[config.mk]
export PLATFORM = asap7
export DESIGN_NAME = alu_seq_muldiv
export DESIGN_NICKNAME = d
export VERILOG_FILES = /design/src/rtl/alu_seq_pkg.sv /design/src/rtl/parallel_adder.sv /design/src/rtl/alu_seq_muldiv.sv
export SDC_FILE = /design/constraint.sdc
export NUM_CORES = 1
export LEC_CHECK = 0
export BUFFER_PORTS_ARGS = -buffer_cell BUFx2_ASAP7_75t_R
export CAP_MARGIN = 20
export CORE_MARGIN = 2
export CORE_UTILIZATION = 55
export CORNER = BC
export CTS_BUF_LIST = BUFx4_ASAP7_75t_R
export DETAILED_ROUTE_END_ITERATION = 7
export HOLD_SLACK_MARGIN = 15.0
export PLACE_DENSITY = 0.83
export SLEW_MARGIN = 15
export SYNTH_ARGS = -nofsm -noshare
export SYNTH_HDL_FRONTEND = slang
export SYNTH_HIERARCHICAL = 1
export SYNTH_MINIMUM_KEEP_SIZE = 0
export SYNTH_SLANG_ARGS = --single-unit
[constraint.sdc]
# times in ps, capacitances in fF
create_clock -name clk -period 990 [get_ports clk]
set_clock_uncertainty 10 [all_clocks]
set_input_delay 247.5 -clock clk [delete_from_list [all_inputs] [get_ports clk]]
set_output_delay 247.5 -clock clk [all_outputs]
set_load 1 [all_outputs]
[src/rtl/alu_seq_pkg.sv]
// alu_seq_pkg: shared state encoding, opcodes and sizing for the MUL/DIV sequencer
package alu_seq_pkg;
    typedef enum logic [1:0] {IDLE, CALC, DONE} state_t;
    localparam logic OP_MUL = 1'b0;
    localparam logic OP_DIV = 1'b1;
    localparam int ITER = 8;
    localparam int ADD_W = 9;
endpackage

[src/rtl/parallel_adder.sv]
// parallel_adder: W-bit ripple-carry adder built from full-adder cells
module parallel_adder #(
    parameter int W = 9
) (
    input  logic [W-1:0] x,
    input  logic [W-1:0] y,
    input  logic         cin,
    output logic [W-1:0] sum,
    output logic         cout
);
    logic [W:0] c;
    assign c[0] = cin;
    assign cout = c[W];
    for (genvar i = 0; i < W; i++) begin : g_fa
        assign sum[i]   = x[i] ^ y[i] ^ c[i];
        assign c[i+1]   = (x[i] & y[i]) | (c[i] & (x[i] ^ y[i]));
    end
endmodule

[src/rtl/alu_seq_muldiv.sv]
// alu_seq_muldiv: 8-iteration radix-2 Booth signed multiply / restoring unsigned divide
// sharing one 9-bit ripple adder; start/busy/done handshake with held results.
module alu_seq_muldiv
    import alu_seq_pkg::*;
#(
    parameter int WIDTH = 8
) (
    input  logic             clk,
    input  logic             rst,
    input  logic             start,
    input  logic             op,
    input  logic [WIDTH-1:0] a,
    input  logic [WIDTH-1:0] b,
    output logic             busy,
    output logic             done,
    output logic [WIDTH-1:0] result_hi,
    output logic [WIDTH-1:0] result_lo,
    output logic             div_by_zero
);
    state_t             state;
    logic [2:0]         cnt;
    logic               op_r;
    logic [ADD_W-1:0]   acc, m_r;
    logic [WIDTH-1:0]   q;
    logic               q_1;
    logic [ADD_W-1:0]   r_sh, x, y, sum, acc_n;
    logic [WIDTH-1:0]   q_n;
    logic [1:0]         booth;
    logic               cin, cout_unused, accept, last;

    // acc holds Booth A for MUL and partial remainder R for DIV; m_r holds M or D
    always_comb begin
        r_sh   = {acc[ADD_W-2:0], q[WIDTH-1]};
        booth  = {q[0], q_1};
        x      = op_r == OP_DIV ? r_sh : acc;
        y      = op_r == OP_DIV ? ~m_r : booth == 2'b01 ? m_r : booth == 2'b10 ? ~m_r : '0;
        cin    = op_r == OP_DIV || booth == 2'b10;
        acc_n  = op_r == OP_DIV ? (sum[ADD_W-1] ? r_sh : sum) : {sum[ADD_W-1], sum[ADD_W-1:1]};
        q_n    = op_r == OP_DIV ? {q[WIDTH-2:0], ~sum[ADD_W-1]} : {sum[0], q[WIDTH-1:1]};
        accept = start && state != CALC;
        last   = cnt == 3'(ITER - 1);
    end

    parallel_adder #(.W(ADD_W)) u_add (
        .x   (x),
        .y   (y),
        .cin (cin),
        .sum (sum),
        .cout(cout_unused)
    );

    always_ff @(posedge clk or posedge rst) begin
        if (rst) begin
            state       <= IDLE;
            cnt         <= '0;
            op_r        <= OP_MUL;
            acc         <= '0;
            m_r         <= '0;
            q           <= '0;
            q_1         <= 1'b0;
            busy        <= 1'b0;
            done        <= 1'b0;
            result_hi   <= '0;
            result_lo   <= '0;
            div_by_zero <= 1'b0;
        end else if (accept) begin
            state       <= CALC;
            cnt         <= '0;
            op_r        <= op;
            acc         <= '0;
            m_r         <= op == OP_DIV ? {1'b0, b} : {a[WIDTH-1], a};
            q           <= op == OP_DIV ? a : b;
            q_1         <= 1'b0;
            busy        <= 1'b1;
            done        <= 1'b0;
            div_by_zero <= 1'b0;
        end else if (state == CALC) begin
            acc <= acc_n;
            q   <= q_n;
            q_1 <= q[0];
            cnt <= cnt + 3'd1;
            if (last) begin
                state       <= DONE;
                busy        <= 1'b0;
                done        <= 1'b1;
                result_hi   <= acc_n[WIDTH-1:0];
                result_lo   <= q_n;
                div_by_zero <= op_r == OP_DIV && m_r == '0;
            end
        end else begin
            state <= IDLE;
            done  <= 1'b0;
        end
    end
endmodule

### Yosys cells after proc, flatten, opt, wreduce, memory -nomap -nowiden

Cells that the tools add are included.

| storage, ports and cells | value |
|---|---|
| bits of input ports | 20 |
| output and inout bits | 19 |
| flip-flop bits (word level) | 52 |
| logic and storage cells | 101 |

| operators by class | value |
|---|---|
| reductions and logical operators | 8 |
| add/subtract/negate cells | 1 |
| bitwise logic cells | 45 |
| mux-type cells | 29 |
| eq/ne operators | 6 |

Operators by type and width:

| operator | number |
|---|---|
| $mux W9 | 9 |
| $mux W8 | 4 |
| $xor A1 B1 Y1 | 18 |
| $and A1 B1 Y1 | 16 |
| $mux W1 | 11 |
| $logic_not A9 Y1 | 1 |
| $not A9 Y9 | 1 |
| $or A1 B1 Y1 | 8 |
| $mux W2 | 3 |
| $mux W3 | 2 |
| $eq A2 B1 Y1 const B | 2 |
| $reduce_bool A2 Y1 | 2 |
| $add A3 B1 Y3 const B | 1 |
| $eq A3 B3 Y1 const B | 1 |
| $ne A3 B3 Y1 const B | 1 |
| $reduce_and A3 Y1 | 1 |
| $eq A2 B2 Y1 const B | 1 |
| $logic_and A1 B1 Y1 | 2 |
| $ne A2 B1 Y1 const B | 1 |
| $not A1 Y1 | 2 |
| $reduce_and A2 Y1 | 1 |
| $logic_or A1 B1 Y1 | 1 |

### Depth between registers and ports, before layout

Gate-level depths: netlist (run 1).

| logic depth | value |
|---|---|
| depth after elaboration | 26 |
| gate-level depth with buffers | 28 |
| mapped depth without buffers | 26 |

### Cells and area by module

The synthesis (run 1) kept the hierarchy.

Modules (own cells, without submodules):

| module | cells an instance | area an instance (um^2) | times used | seq. area each (um^2) |
|---|---|---|---|---|
| alu_seq_muldiv | 335 | 44.236 | 1 | 19.333 |
| parallel_adder | 27 | 3.149 | 1 | 0.000 |

### Least setup slack after synthesis (run 1)

OpenSTA, ideal clock, no wires.

| timing path | value |
|---|---|
| kind | register to register |
| start point | register op_r |
| end point | register acc[7] |
| data required time | 974.8 ps |
| arrival time | 518.2 ps |
| library setup time | 5.2 ps |
| path buffers | 2 |
| clock period less this slack | 533.5 ps |
| path slack | 456.5 ps |
| stages on the path, launching flop included | 29 |
| path through | DFFASRHQNx1 > INVx1 > AO21x1 > BUFx2 > NAND2x1 > OAI21x1 > FAx1 > INVx3 > FAx1 > INVx3 > FAx1 > INVx3 > FAx1 > INVx3 > FAx1 > INVx3 > FAx1 > INVx3 > FAx1 > INVx3 > FAx1 > INVx3 > FAx1 > INVx3 > BUFx2 > INVx1 > OR3x1 > AND2x2 > OA21x2 |

| between the ends | value |
|---|---|
| elaborated cells between the ends (all ways) | 42 |
| those cells by class | mux (6); bitwise (35); reduce/logical (1) |

RTL lines:

| what | line | source |
|---|---|---|
| start: declaration | alu_seq_muldiv.sv:22 | `logic op_r;` |
| start signal: assignment | alu_seq_muldiv.sv:69 | `op_r <= op;` |
| $logic_or A1 B1 Y1 * | alu_seq_muldiv.sv:37 | `cin = op_r == OP_DIV \|\| booth == 2'b10;` |
| net cin | alu_seq_muldiv.sv:29 | `logic cin, cout_unused, accept, last;` |
| $and A1 B1 Y1 * | parallel_adder.sv:16 | `assign c[i+1] = (x[i] & y[i]) \| (c[i] & (x[i] ^ y[i]));` |
| $or A1 B1 Y1 * | parallel_adder.sv:16 |  |
| $and A1 B1 Y1 * | parallel_adder.sv:16 |  |
| $or A1 B1 Y1 * | parallel_adder.sv:16 |  |
| $and A1 B1 Y1 * | parallel_adder.sv:16 |  |
| $or A1 B1 Y1 * | parallel_adder.sv:16 |  |
| [... 8 more ...] | n/a |  |
| $and A1 B1 Y1 * | parallel_adder.sv:16 |  |
| $or A1 B1 Y1 * | parallel_adder.sv:16 |  |
| $xor A1 B1 Y1 * | parallel_adder.sv:15 | `assign sum[i] = x[i] ^ y[i] ^ c[i];` |
| net sum[8] | alu_seq_muldiv.sv:26 | `logic [ADD_W-1:0] r_sh, x, y, sum, acc_n;` |
| $mux W9 | alu_seq_muldiv.sv:38 | `acc_n = op_r == OP_DIV ? (sum[ADD_W-1] ? r_sh : sum) : {sum[ADD_W-1], sum[ADD_W-1:1]};` |
| $mux W9 * | alu_seq_muldiv.sv:38 |  |
| $mux W9 * | alu_seq_muldiv.sv:77 | `end else if (state == CALC) begin` |
| $mux W9 * | alu_seq_muldiv.sv:66 | `end else if (accept) begin` |
| end signal: assignment | alu_seq_muldiv.sv:78 | `acc <= acc_n;` |
| end: declaration | alu_seq_muldiv.sv:23 | `logic [ADD_W-1:0] acc, m_r;` |

The timed path passes the listed nets; every way through them passes the cells marked *. The select of a mux whose other input is x is not followed.
A chain may end at the register's enable or synchronous reset.

### Worst setup path in the final report (run 1)

| timing path | value |
|---|---|
| start point | register op_r |
| end point | register result_hi[1] |

| between the ends | value |
|---|---|
| word-level cells in the longest chain between the ends | 21 |
| elaborated cells between the ends (all ways) | 41 |
| those cells by class | mux (4); bitwise (36); reduce/logical (1) |

Ends and longest elaborated chain:

| what | line | source |
|---|---|---|
| $mux W9 * | alu_seq_muldiv.sv:36 | `y = op_r == OP_DIV ? ~m_r : booth == 2'b01 ? m_r : booth == 2'b10 ? ~m_r : '0;` |
| net y[0] | alu_seq_muldiv.sv:26 |  |
| $xor A1 B1 Y1 | parallel_adder.sv:16 |  |
| $and A1 B1 Y1 | parallel_adder.sv:16 |  |
| $or A1 B1 Y1 * | parallel_adder.sv:16 |  |
| $and A1 B1 Y1 * | parallel_adder.sv:16 |  |
| $or A1 B1 Y1 * | parallel_adder.sv:16 |  |
| $and A1 B1 Y1 * | parallel_adder.sv:16 |  |
| [... 6 more ...] | n/a |  |
| $or A1 B1 Y1 * | parallel_adder.sv:16 |  |
| $and A1 B1 Y1 * | parallel_adder.sv:16 |  |
| $or A1 B1 Y1 * | parallel_adder.sv:16 |  |
| $and A1 B1 Y1 * | parallel_adder.sv:16 |  |
| $or A1 B1 Y1 * | parallel_adder.sv:16 |  |
| $xor A1 B1 Y1 * | parallel_adder.sv:15 |  |
| net sum[8] | alu_seq_muldiv.sv:26 |  |
| $mux W9 * (2 in a row) | alu_seq_muldiv.sv:38 |  |
| end signal: assignment | alu_seq_muldiv.sv:86 | `result_hi <= acc_n[WIDTH-1:0];` |
| end: declaration | alu_seq_muldiv.sv:16 | `output logic [WIDTH-1:0] result_hi,` |

The timed path passes the listed nets; every way through them passes the cells marked *.

==> results of run 1 <==
-- stage by stage --
step	utilization, %	setup slack [ps]
4_1_cts	65.47	404.7
2_1_floorplan	-	456.5
3_3_place_gp	64.49	423.4
6_report	65.47	402.0
3_5_place_dp	64.49	409.4
5_1_grt	65.47	383.9
-- area by class of cell --
cell class	count	area (µm²)
clock buffer	5	0.5103
clock inverter	3	0.2916
fill	451	28.24
inverter	69	3.558
multi-input combinational	220	22.76
sequential	51	19.33
tap	66	1.925
tie	51	2.231
timing repair buffer	40	2.945
-- worst paths after layout --
path / startpoint / end / slack (ps) / depth (start not counted)
setup reg to reg: op_r / result_hi[1] / 402 / 26
max in group asynchronous: rst / acc[0] / 716 / 3
setup / recovery: op_r / result_hi[1] / 402 / 26
min in group asynchronous: rst / result_lo[2] / 218 / 3
hold reg to reg: result_lo[7] / result_lo[7] / 30 / 1
hold / removal: result_lo[7] / result_lo[7] / 30 / 1
-- metal layers --
layer  share of wire (%)  vias to the layer above
M1                     -                     1265
M2                    37                     1747
M3                    48                      232
M4                    12                       18
M5                   2.1                        0
M6                     0                        0
M7                     0                        -
-- cell usage in the layout (no fill, tap or decap) --
cell,n
BUFx4_ASAP7_75t_R,5
INVx1_ASAP7_75t_R,50
INVx5_ASAP7_75t_R,2
INVx2_ASAP7_75t_R,1
BUFx2_ASAP7_75t_R,38
AOI211x1_ASAP7_75t_R,1
NAND2x1_ASAP7_75t_R,45
INVx3_ASAP7_75t_R,18
AND5x1_ASAP7_75t_R,2
AO221x1_ASAP7_75t_R,6
OA211x2_ASAP7_75t_R,23
TIEHIx1_ASAP7_75t_R,51
OR5x1_ASAP7_75t_R,1
OA21x2_ASAP7_75t_R,24
AO32x1_ASAP7_75t_R,2
AOI21x1_ASAP7_75t_R,8
NOR2x1_ASAP7_75t_R,2
AO21x2_ASAP7_75t_R,14
AND3x1_ASAP7_75t_R,9
DFFASRHQNx1_ASAP7_75t_R,51
OAI21x1_ASAP7_75t_R,10
OAI22x1_ASAP7_75t_R,2
OR2x2_ASAP7_75t_R,7
AND2x2_ASAP7_75t_R,20
OR3x1_ASAP7_75t_R,3
AND4x1_ASAP7_75t_R,1
BUFx3_ASAP7_75t_R,2
AO21x1_ASAP7_75t_R,31
INVx4_ASAP7_75t_R,1
FAx1_ASAP7_75t_R,9
-- worst max-delay path, cell delays in order (launching register included) --
cell and delay, ps:
DFFASRHQNx1_ASAP7_75t_R 45, INVx1_ASAP7_75t_R 35, AO21x1_ASAP7_75t_R 52, NAND2x1_ASAP7_75t_R 21, OAI21x1_ASAP7_75t_R 14, FAx1_ASAP7_75t_R 25
INVx3_ASAP7_75t_R 8, FAx1_ASAP7_75t_R 23, INVx3_ASAP7_75t_R 8, FAx1_ASAP7_75t_R 22, INVx3_ASAP7_75t_R 8, FAx1_ASAP7_75t_R 23
INVx3_ASAP7_75t_R 8, FAx1_ASAP7_75t_R 22, INVx3_ASAP7_75t_R 8, FAx1_ASAP7_75t_R 22, INVx3_ASAP7_75t_R 8, FAx1_ASAP7_75t_R 22
INVx3_ASAP7_75t_R 8, FAx1_ASAP7_75t_R 22, INVx3_ASAP7_75t_R 8, FAx1_ASAP7_75t_R 46, INVx3_ASAP7_75t_R 28, OR2x2_ASAP7_75t_R 22
AO21x1_ASAP7_75t_R 13, OA21x2_ASAP7_75t_R 18, AO21x2_ASAP7_75t_R 16
-- flip-flops by register name, summed over array words and instances (netlist names) --
signal / flops
acc: 9
m_r: 9
q: 8
result_hi: 8
result_lo: 8
cnt: 3
busy: 1
div_by_zero: 1
done: 1
op_r: 1
q_1: 1
state: 1
==> summary.md, run 1 <==
| Metric | Value |
|---|---|
| Post-Syn Area per Cell | `0.1311 µm²` |
| DIE HEIGHT | `13.27 µm` |
| Clock tree buffer depth | `2` |
| Clock root cell | `BUFx4_ASAP7_75t_R` |
| Total negative setup slack | `0 ps` |
| Via count of the first global-routing pass | `2,992` |
| Clock transition time at the flip-flop clock pins of the worst setup and hold paths | `25 ps` |
| Placed instance count | `497` |
| Sum of net half-perimeters after detailed placement | `679.1 µm` |
| Run status | `complete, no violations` |
| Count of inserted antenna diode cells | `0` |
| Hold violation count in the final report | `0` |
| Hold-fix buffer count after cts | `0` |
| Number of instances in the synthesized netlist | `361` |
| Synthesized area | `47.31 µm²` |
| Global-route layer with the greatest usage | `M2` |
| DR vias/cell | `6.459` |
| Area of all placed cells without fillers | `53.55 µm²` |
| Largest net degree at the start of global routing | `52` |
| M4 wire len | `111 µm` |
| Clock period minus final worst setup slack | `588.0 ps` |
| Number of synthesis warnings | `33` |
| Number of nets at the end of the flow | `467` |
| Clock buffer count from CTS | `5` |
| X dimension of the die | `13.27 µm` |
| Level count of the clock H-tree | `2` |
| Layout cell share with drive strength beyond 1 | `35.31%` |
| Length of routed wiring on M2 | `333 µm` |
| Routed wire length | `894 µm` |
| Routed wl M3 | `429 µm` |
| Max-cap check violation count | `0` |
| First-pass GRT wire length | `1459 µm` |
| Upper clock frequency limit | `1701 MHz` |
| Worst rel slew slack | `61.14%` |
| Core area | `81.79 µm²` |
| Post-CTS resize count | `0` |
| Site row count | `33` |
| Unrepaired setup endpoints after global routing | `no` |
| Start-to-end type of the worst setup path | `register to register` |
| Number of setup buffers added after CTS | `0` |
| Drt drc | `0` |
| M4 track utilization from global routing | `2.438%` |
| Worst Hold Class | `register to register` |
| Violation count after the first detailed-routing iteration | `96` |
| Port Buffer Count | `38` |
| Post-route non-filler standard cell count | `505` |
| Data arrival time of the worst path | `610 ps` |
| Placer congestion estimate | `0.5415` |
| Remaining global-route overflow | `0` |
| Global routing usage summed across all routing layers | `6.226%` |
| Total number of vias | `3,262` |
| WL/cell | `1.770 µm` |
| Worst-Margin Slew | `124.4 ps` |
| Top-level port count | `39` |
| CP startpoint kind | `register` |
| Kind of end point of the critical path | `register` |
| Max-slew violations | `0` |
| TritonCTS clock tree | `done` |
| Initial Utilization | `57.84%` |
| Area growth from synthesis to final layout | `13.19%` |
| Tightest hold margin | `29.87 ps` |
| Instance area at placement | `52.75 µm²` |
| Crit Path Max Fanout | `17` |
| M2 global-route usage | `14.03%` |
| Global routing M3 resource utilization | `12.27%` |
| Clock latency at the later pin of the worst-skew pair | `46 ps` |
| First-pass iteration count of the detailed router | `4` |
| Data required, critical path | `1012 ps` |
| Final worst-path cycle share | `59.39%` |
| TritonCTS sink count | `51` |
| DIE AREA | `176.2 µm²` |
| Final setup vio count | `0` |
| Number of nets with antenna violations after routing | `0` |
Power of run 1 is left out: the tool's default activity adds up to more than one toggle a clock period on the data nets, which glitch-free logic cannot reach.
==> run 2: changes to the inputs <==
- clock period: 990 -> 551 ps (I/O delays scaled with it)
==> summary.md, run 2 (synthesis gave the netlist of run 1 again) <==
| Metric | Value |
|---|---|
| Data arrival time of the worst path | `547 ps` |
| Upper clock frequency limit | `1902 MHz` |
| Final setup vio count | `0` |
| Violation count after the first detailed-routing iteration | `163` |
| End of the worst register-to-register path | `acc[2]` |
| Total number of vias | `3,380` |
| Hold violation count in the final report | `0` |
| Unrepaired setup endpoints after global routing | `no` |
| Run status | `complete, no violations` |
| Clock latency at the later pin of the worst-skew pair | `45 ps` |
| Initial Utilization | `57.84%` |
| First-pass iteration count of the detailed router | `4` |
| Worst Hold Class | `register to register` |
| Area of all placed cells without fillers | `53.80 µm²` |
| Slowest stage delay, CP | `48 ps` |
| CP startpoint kind | `register` |
| Drt drc | `0` |
| Clock period minus final worst setup slack | `525.8 ps` |
| Worst-Margin Slew | `214.8 ps` |
| Site row count | `33` |
| Remaining global-route overflow | `0` |
| Post-CTS resize count | `0` |
| TritonCTS sink count | `51` |
| Port Buffer Count | `38` |
| Routed wire length | `910 µm` |
| Instance area at placement | `53.01 µm²` |
| Start-to-end type of the worst setup path | `register to register` |
| Via count of the first global-routing pass | `3,063` |
| M4 wire len | `124 µm` |
| TritonCTS clock tree | `done` |
| Area of all sequential standard cells | `19.33 µm²` |
| Clock transition time at the flip-flop clock pins of the worst setup and hold paths | `24 ps` |
| Number of nets with antenna violations after routing | `0` |
| Core area | `81.79 µm²` |
| Total negative setup slack | `0 ps` |
| Cells on worst reg2reg path | `25` |
| Area growth from synthesis to final layout | `13.71%` |
| Worst slack at placement | `30.29 ps` |
| Beginning of the worst register-to-register path | `q[0]` |
| Most frequent cells in the layout | `DFFASRHQNx1_ASAP7_75t_R, TIEHIx1_ASAP7_75t_R, INVx1_ASAP7_75t_R` |
| Startpoint of the lowest-slack hold path | `q[0]` |
| DIE HEIGHT | `13.27 µm` |
| Kind of end point of the critical path | `register` |
| Clock root cell | `BUFx4_ASAP7_75t_R` |
| Fillcell total | `466` |
| Hold-fix buffer count after cts | `0` |
| Clock buffer count from CTS | `5` |
| Hold depth | `1` |
| Highest metal layer with signal wires | `M5` |
| Crit Path Max Fanout | `17` |
| Level count of the clock H-tree | `2` |
| Length of routed wiring on M2 | `336 µm` |
| Final setup slack of the worst path | `25.18 ps` |
| Final worst-path cycle share | `95.43%` |
| Count of inserted antenna diode cells | `0` |
| Top-level port count | `39` |
| Worst rel slew slack | `32.86%` |
| Slowest library cell on the worst path | `DFFASRHQNx1_ASAP7_75t_R` |
| Max-cap check violation count | `0` |
| Number of nets at the end of the flow | `470` |
| Routed wl M3 | `432 µm` |
| Data required, critical path | `572 ps` |
| X dimension of the die | `13.27 µm` |
| Clock tree buffer depth | `2` |
| Layout cell share with drive strength beyond 1 | `35.75%` |
| Number of setup buffers added after CTS | `0` |
| DR vias/cell | `6.654` |
| Fraction of the core area covered by cells at the end of the flow | `65.78%` |
| DIE AREA | `176.2 µm²` |
| WL/cell | `1.791 µm` |
| Area of combinational cells with multiple inputs | `22.76 µm²` |
| Placer congestion estimate | `0.5752` |
| Setup slack on the worst flop-to-flop path | `25 ps` |
| Sum of net half-perimeters after detailed placement | `705.2 µm` |
| Max-slew violations | `0` |
| First-pass GRT wire length | `1502 µm` |
| Largest net degree at the start of global routing | `48` |
| Global routing usage summed across all routing layers | `6.316%` |
| Startpoint of the worst setup timing path | `q[0]` |
| Worst hold endpoint | `q_1` |
| Largest registers | `acc: 9 flops, m_r: 9 flops` |
run 2: cell count changes in the layout (fill, tap and decap cells not counted), sizes merged:
cell and change:
BUF +3
run 2: worst max-delay path: cells and delay by family (launching register included):
kind	cells	cell delay [ps]
adder cells (fa/ha/maj)	9	225
buffers and inverters	11	133
AO/OA/AOI/OAI	4	68
flip-flops	1	48
AND/OR/NAND/NOR	1	22
run 2: metal layers:
layer / global-route usage (%) / vias to the layer above
M1: - / 1270
M7: 0 / -
M2: 15.05 / 1869
M4: 2.460 / 12
M5: 1.338 / 0
M6: 0 / 0
M3: 12.00 / 229
run 2: worst max-delay path by stage:
stage / end / cells after the start
finish: acc[2] / 25
global placement: result_hi[2] / 25
global route: acc[2] / 26
detailed placement: result_hi[2] / 25
floorplan: acc[7] / 28
CTS: result_hi[1] / 25
run 2: cell type report:
cell class	instances	share of cell area (%)
sequential	51	35.93
inverter	69	6.612
tie	51	4.146
tap	66	3.577
clock inverter	3	0.5149
multi-input combinational	220	42.30
timing repair buffer	43	5.962
clock buffer	5	0.9485
run 2: stage by stage:
stage / hold slack, ps / std cells
after floorplan: 27.41 / 411
after global placement: 28.96 / 500
after detailed placement: 29.83 / 500
after CTS: 30.17 / 508
after global routing: 31.08 / 508
final: 29.88 / 508
Power of run 2 is left out for the same reason.
==> run 3: changes to the inputs <==
- RECOVER_POWER: unset -> 50
==> summary.md, run 3 (synthesis gave the netlist of run 1 again) <==
| Metric | Value |
|---|---|
| Run status | `complete, no violations` |
| Hold-fix buffer count after cts | `0` |
| Core area | `81.79 µm²` |
| Global routing usage summed across all routing layers | `6.316%` |
| Data required, critical path | `573 ps` |
| Area growth from synthesis to final layout | `13.65%` |
| Layout cell share with drive strength beyond 1 | `35.52%` |
| Number of nets at the end of the flow | `470` |
| Final worst-path cycle share | `95.44%` |
| Routed wire length | `910 µm` |
| Initial Utilization | `57.84%` |
| CP startpoint kind | `register` |
| Site row count | `33` |
| TritonCTS clock tree | `done` |
| Hold violation count in the final report | `0` |
| Area of all placed cells without fillers | `53.77 µm²` |
| Drt drc | `0` |
| Kind of end point of the critical path | `register` |
| Count of inserted antenna diode cells | `0` |
| Clock period minus final worst setup slack | `525.9 ps` |
| Clock latency at the later pin of the worst-skew pair | `45 ps` |
| Clock transition time at the flip-flop clock pins of the worst setup and hold paths | `24 ps` |
| Worst Hold Class | `register to register` |
| Upper clock frequency limit | `1902 MHz` |
| First-pass GRT wire length | `1502 µm` |
| DIE AREA | `176.2 µm²` |
| Worst-Margin Slew | `214.1 ps` |
| WL/cell | `1.791 µm` |
| Max-slew violations | `0` |
| Crit Path Max Fanout | `17` |
| Via count of the first global-routing pass | `3,063` |
| DIE HEIGHT | `13.27 µm` |
| Sum of net half-perimeters after detailed placement | `705.2 µm` |
| Unrepaired setup endpoints after global routing | `no` |
| Final setup vio count | `0` |
| Start-to-end type of the worst setup path | `register to register` |
| Worst rel slew slack | `33.10%` |
| Largest registers | `acc: 9 flops, m_r: 9 flops` |
| Violation count after the first detailed-routing iteration | `163` |
| Top-level port count | `39` |
| Post-CTS resize count | `0` |
| Level count of the clock H-tree | `2` |
| Number of nets with antenna violations after routing | `0` |
| Port Buffer Count | `38` |
| Data arrival time of the worst path | `548 ps` |
| DR vias/cell | `6.654` |
| Number of setup buffers added after CTS | `0` |
| TritonCTS sink count | `51` |
| X dimension of the die | `13.27 µm` |
| Placer congestion estimate | `0.5752` |
| Remaining global-route overflow | `0` |
| Instance area at placement | `53.01 µm²` |
| Largest net degree at the start of global routing | `48` |
| Max-cap check violation count | `0` |
| First-pass iteration count of the detailed router | `4` |
| Clock buffer count from CTS | `5` |
| Clock tree buffer depth | `2` |
| Total negative setup slack | `0 ps` |
| Total number of vias | `3,380` |
| Most frequent cells in the layout | `INVx1_ASAP7_75t_R, DFFASRHQNx1_ASAP7_75t_R, TIEHIx1_ASAP7_75t_R` |
| Clock root cell | `BUFx4_ASAP7_75t_R` |
[run 3: cell count changes in the layout (fill, tap and decap cells not counted)]
cell,change
BUFx2_ASAP7_75t_R,+1
BUFx3_ASAP7_75t_R,-1
INVx1_ASAP7_75t_R,+1
INVx2_ASAP7_75t_R,-1
[run 3: worst paths after layout]
| check | cells after the start | slack [ps] | end | startpoint |
|---|---|---|---|---|
| setup / recovery | 25 | 25 | result_hi[1] | q[0] |
| hold / removal | 1 | 30 | q_1 | q[0] |
| setup reg to reg | 25 | 25 | result_hi[1] | q[0] |
| hold reg to reg | 1 | 30 | q_1 | q[0] |
| max in group asynchronous | 3 | 304 | acc[2] | rst |
| min in group asynchronous | 2 | 132 | result_lo[4] | rst |
[run 3: cell type report]
cell class,instances,area [µm²]
flip-flops and latches,51,19.33
clock buffers,5,0.5103
inverters,69,3.543
well taps,66,1.925
fillers,467,28.02
multi-input cells,220,22.76
tie cells,51,2.231
clock inverters,3,0.2770
repair buffers,43,3.193
[run 3: worst max-delay path, stage by stage (launching register included)]
cell and delay, ps:
DFFASRHQNx1_ASAP7_75t_R 48, INVx1_ASAP7_75t_R 17, AO21x1_ASAP7_75t_R 23, BUFx3_ASAP7_75t_R 23, FAx1_ASAP7_75t_R 26, INVx3_ASAP7_75t_R 8
FAx1_ASAP7_75t_R 22, INVx3_ASAP7_75t_R 8, FAx1_ASAP7_75t_R 22, INVx3_ASAP7_75t_R 8, FAx1_ASAP7_75t_R 23, INVx3_ASAP7_75t_R 8
FAx1_ASAP7_75t_R 22, INVx3_ASAP7_75t_R 8, FAx1_ASAP7_75t_R 22, INVx3_ASAP7_75t_R 8, FAx1_ASAP7_75t_R 22, INVx3_ASAP7_75t_R 8
FAx1_ASAP7_75t_R 22, INVx3_ASAP7_75t_R 8, FAx1_ASAP7_75t_R 44, INVx3_ASAP7_75t_R 28, OR2x2_ASAP7_75t_R 22, AO21x1_ASAP7_75t_R 13
OA21x2_ASAP7_75t_R 17, AO21x2_ASAP7_75t_R 15
[run 3: metrics by stage]
| stage | util, % | hold WS, ps | cells | setup WS [ps] |
|---|---|---|---|---|
| 2_1_floorplan | - | 27.41 | 411 | 17.54 |
| 3_3_place_gp | 64.81 | 28.96 | 500 | 37.69 |
| 4_1_cts | 65.78 | 30.17 | 508 | 26.04 |
| 5_1_grt | 65.74 | 31.08 | 508 | 8.022 |
| 3_5_place_dp | 64.81 | 29.83 | 500 | 30.29 |
| 6_report | 65.74 | 29.88 | 508 | 25.15 |
[run 3: layer usage]
layer	GRT usage, %	wire length, µm	vias to the layer above
M1	-	-	1270
M2	15.05	336	1869
M3	12.00	432	229
M4	2.460	124	12
M5	1.338	16	0
M6	0	0	0
M7	0	0	-
Power of run 3 is left out for the same reason.
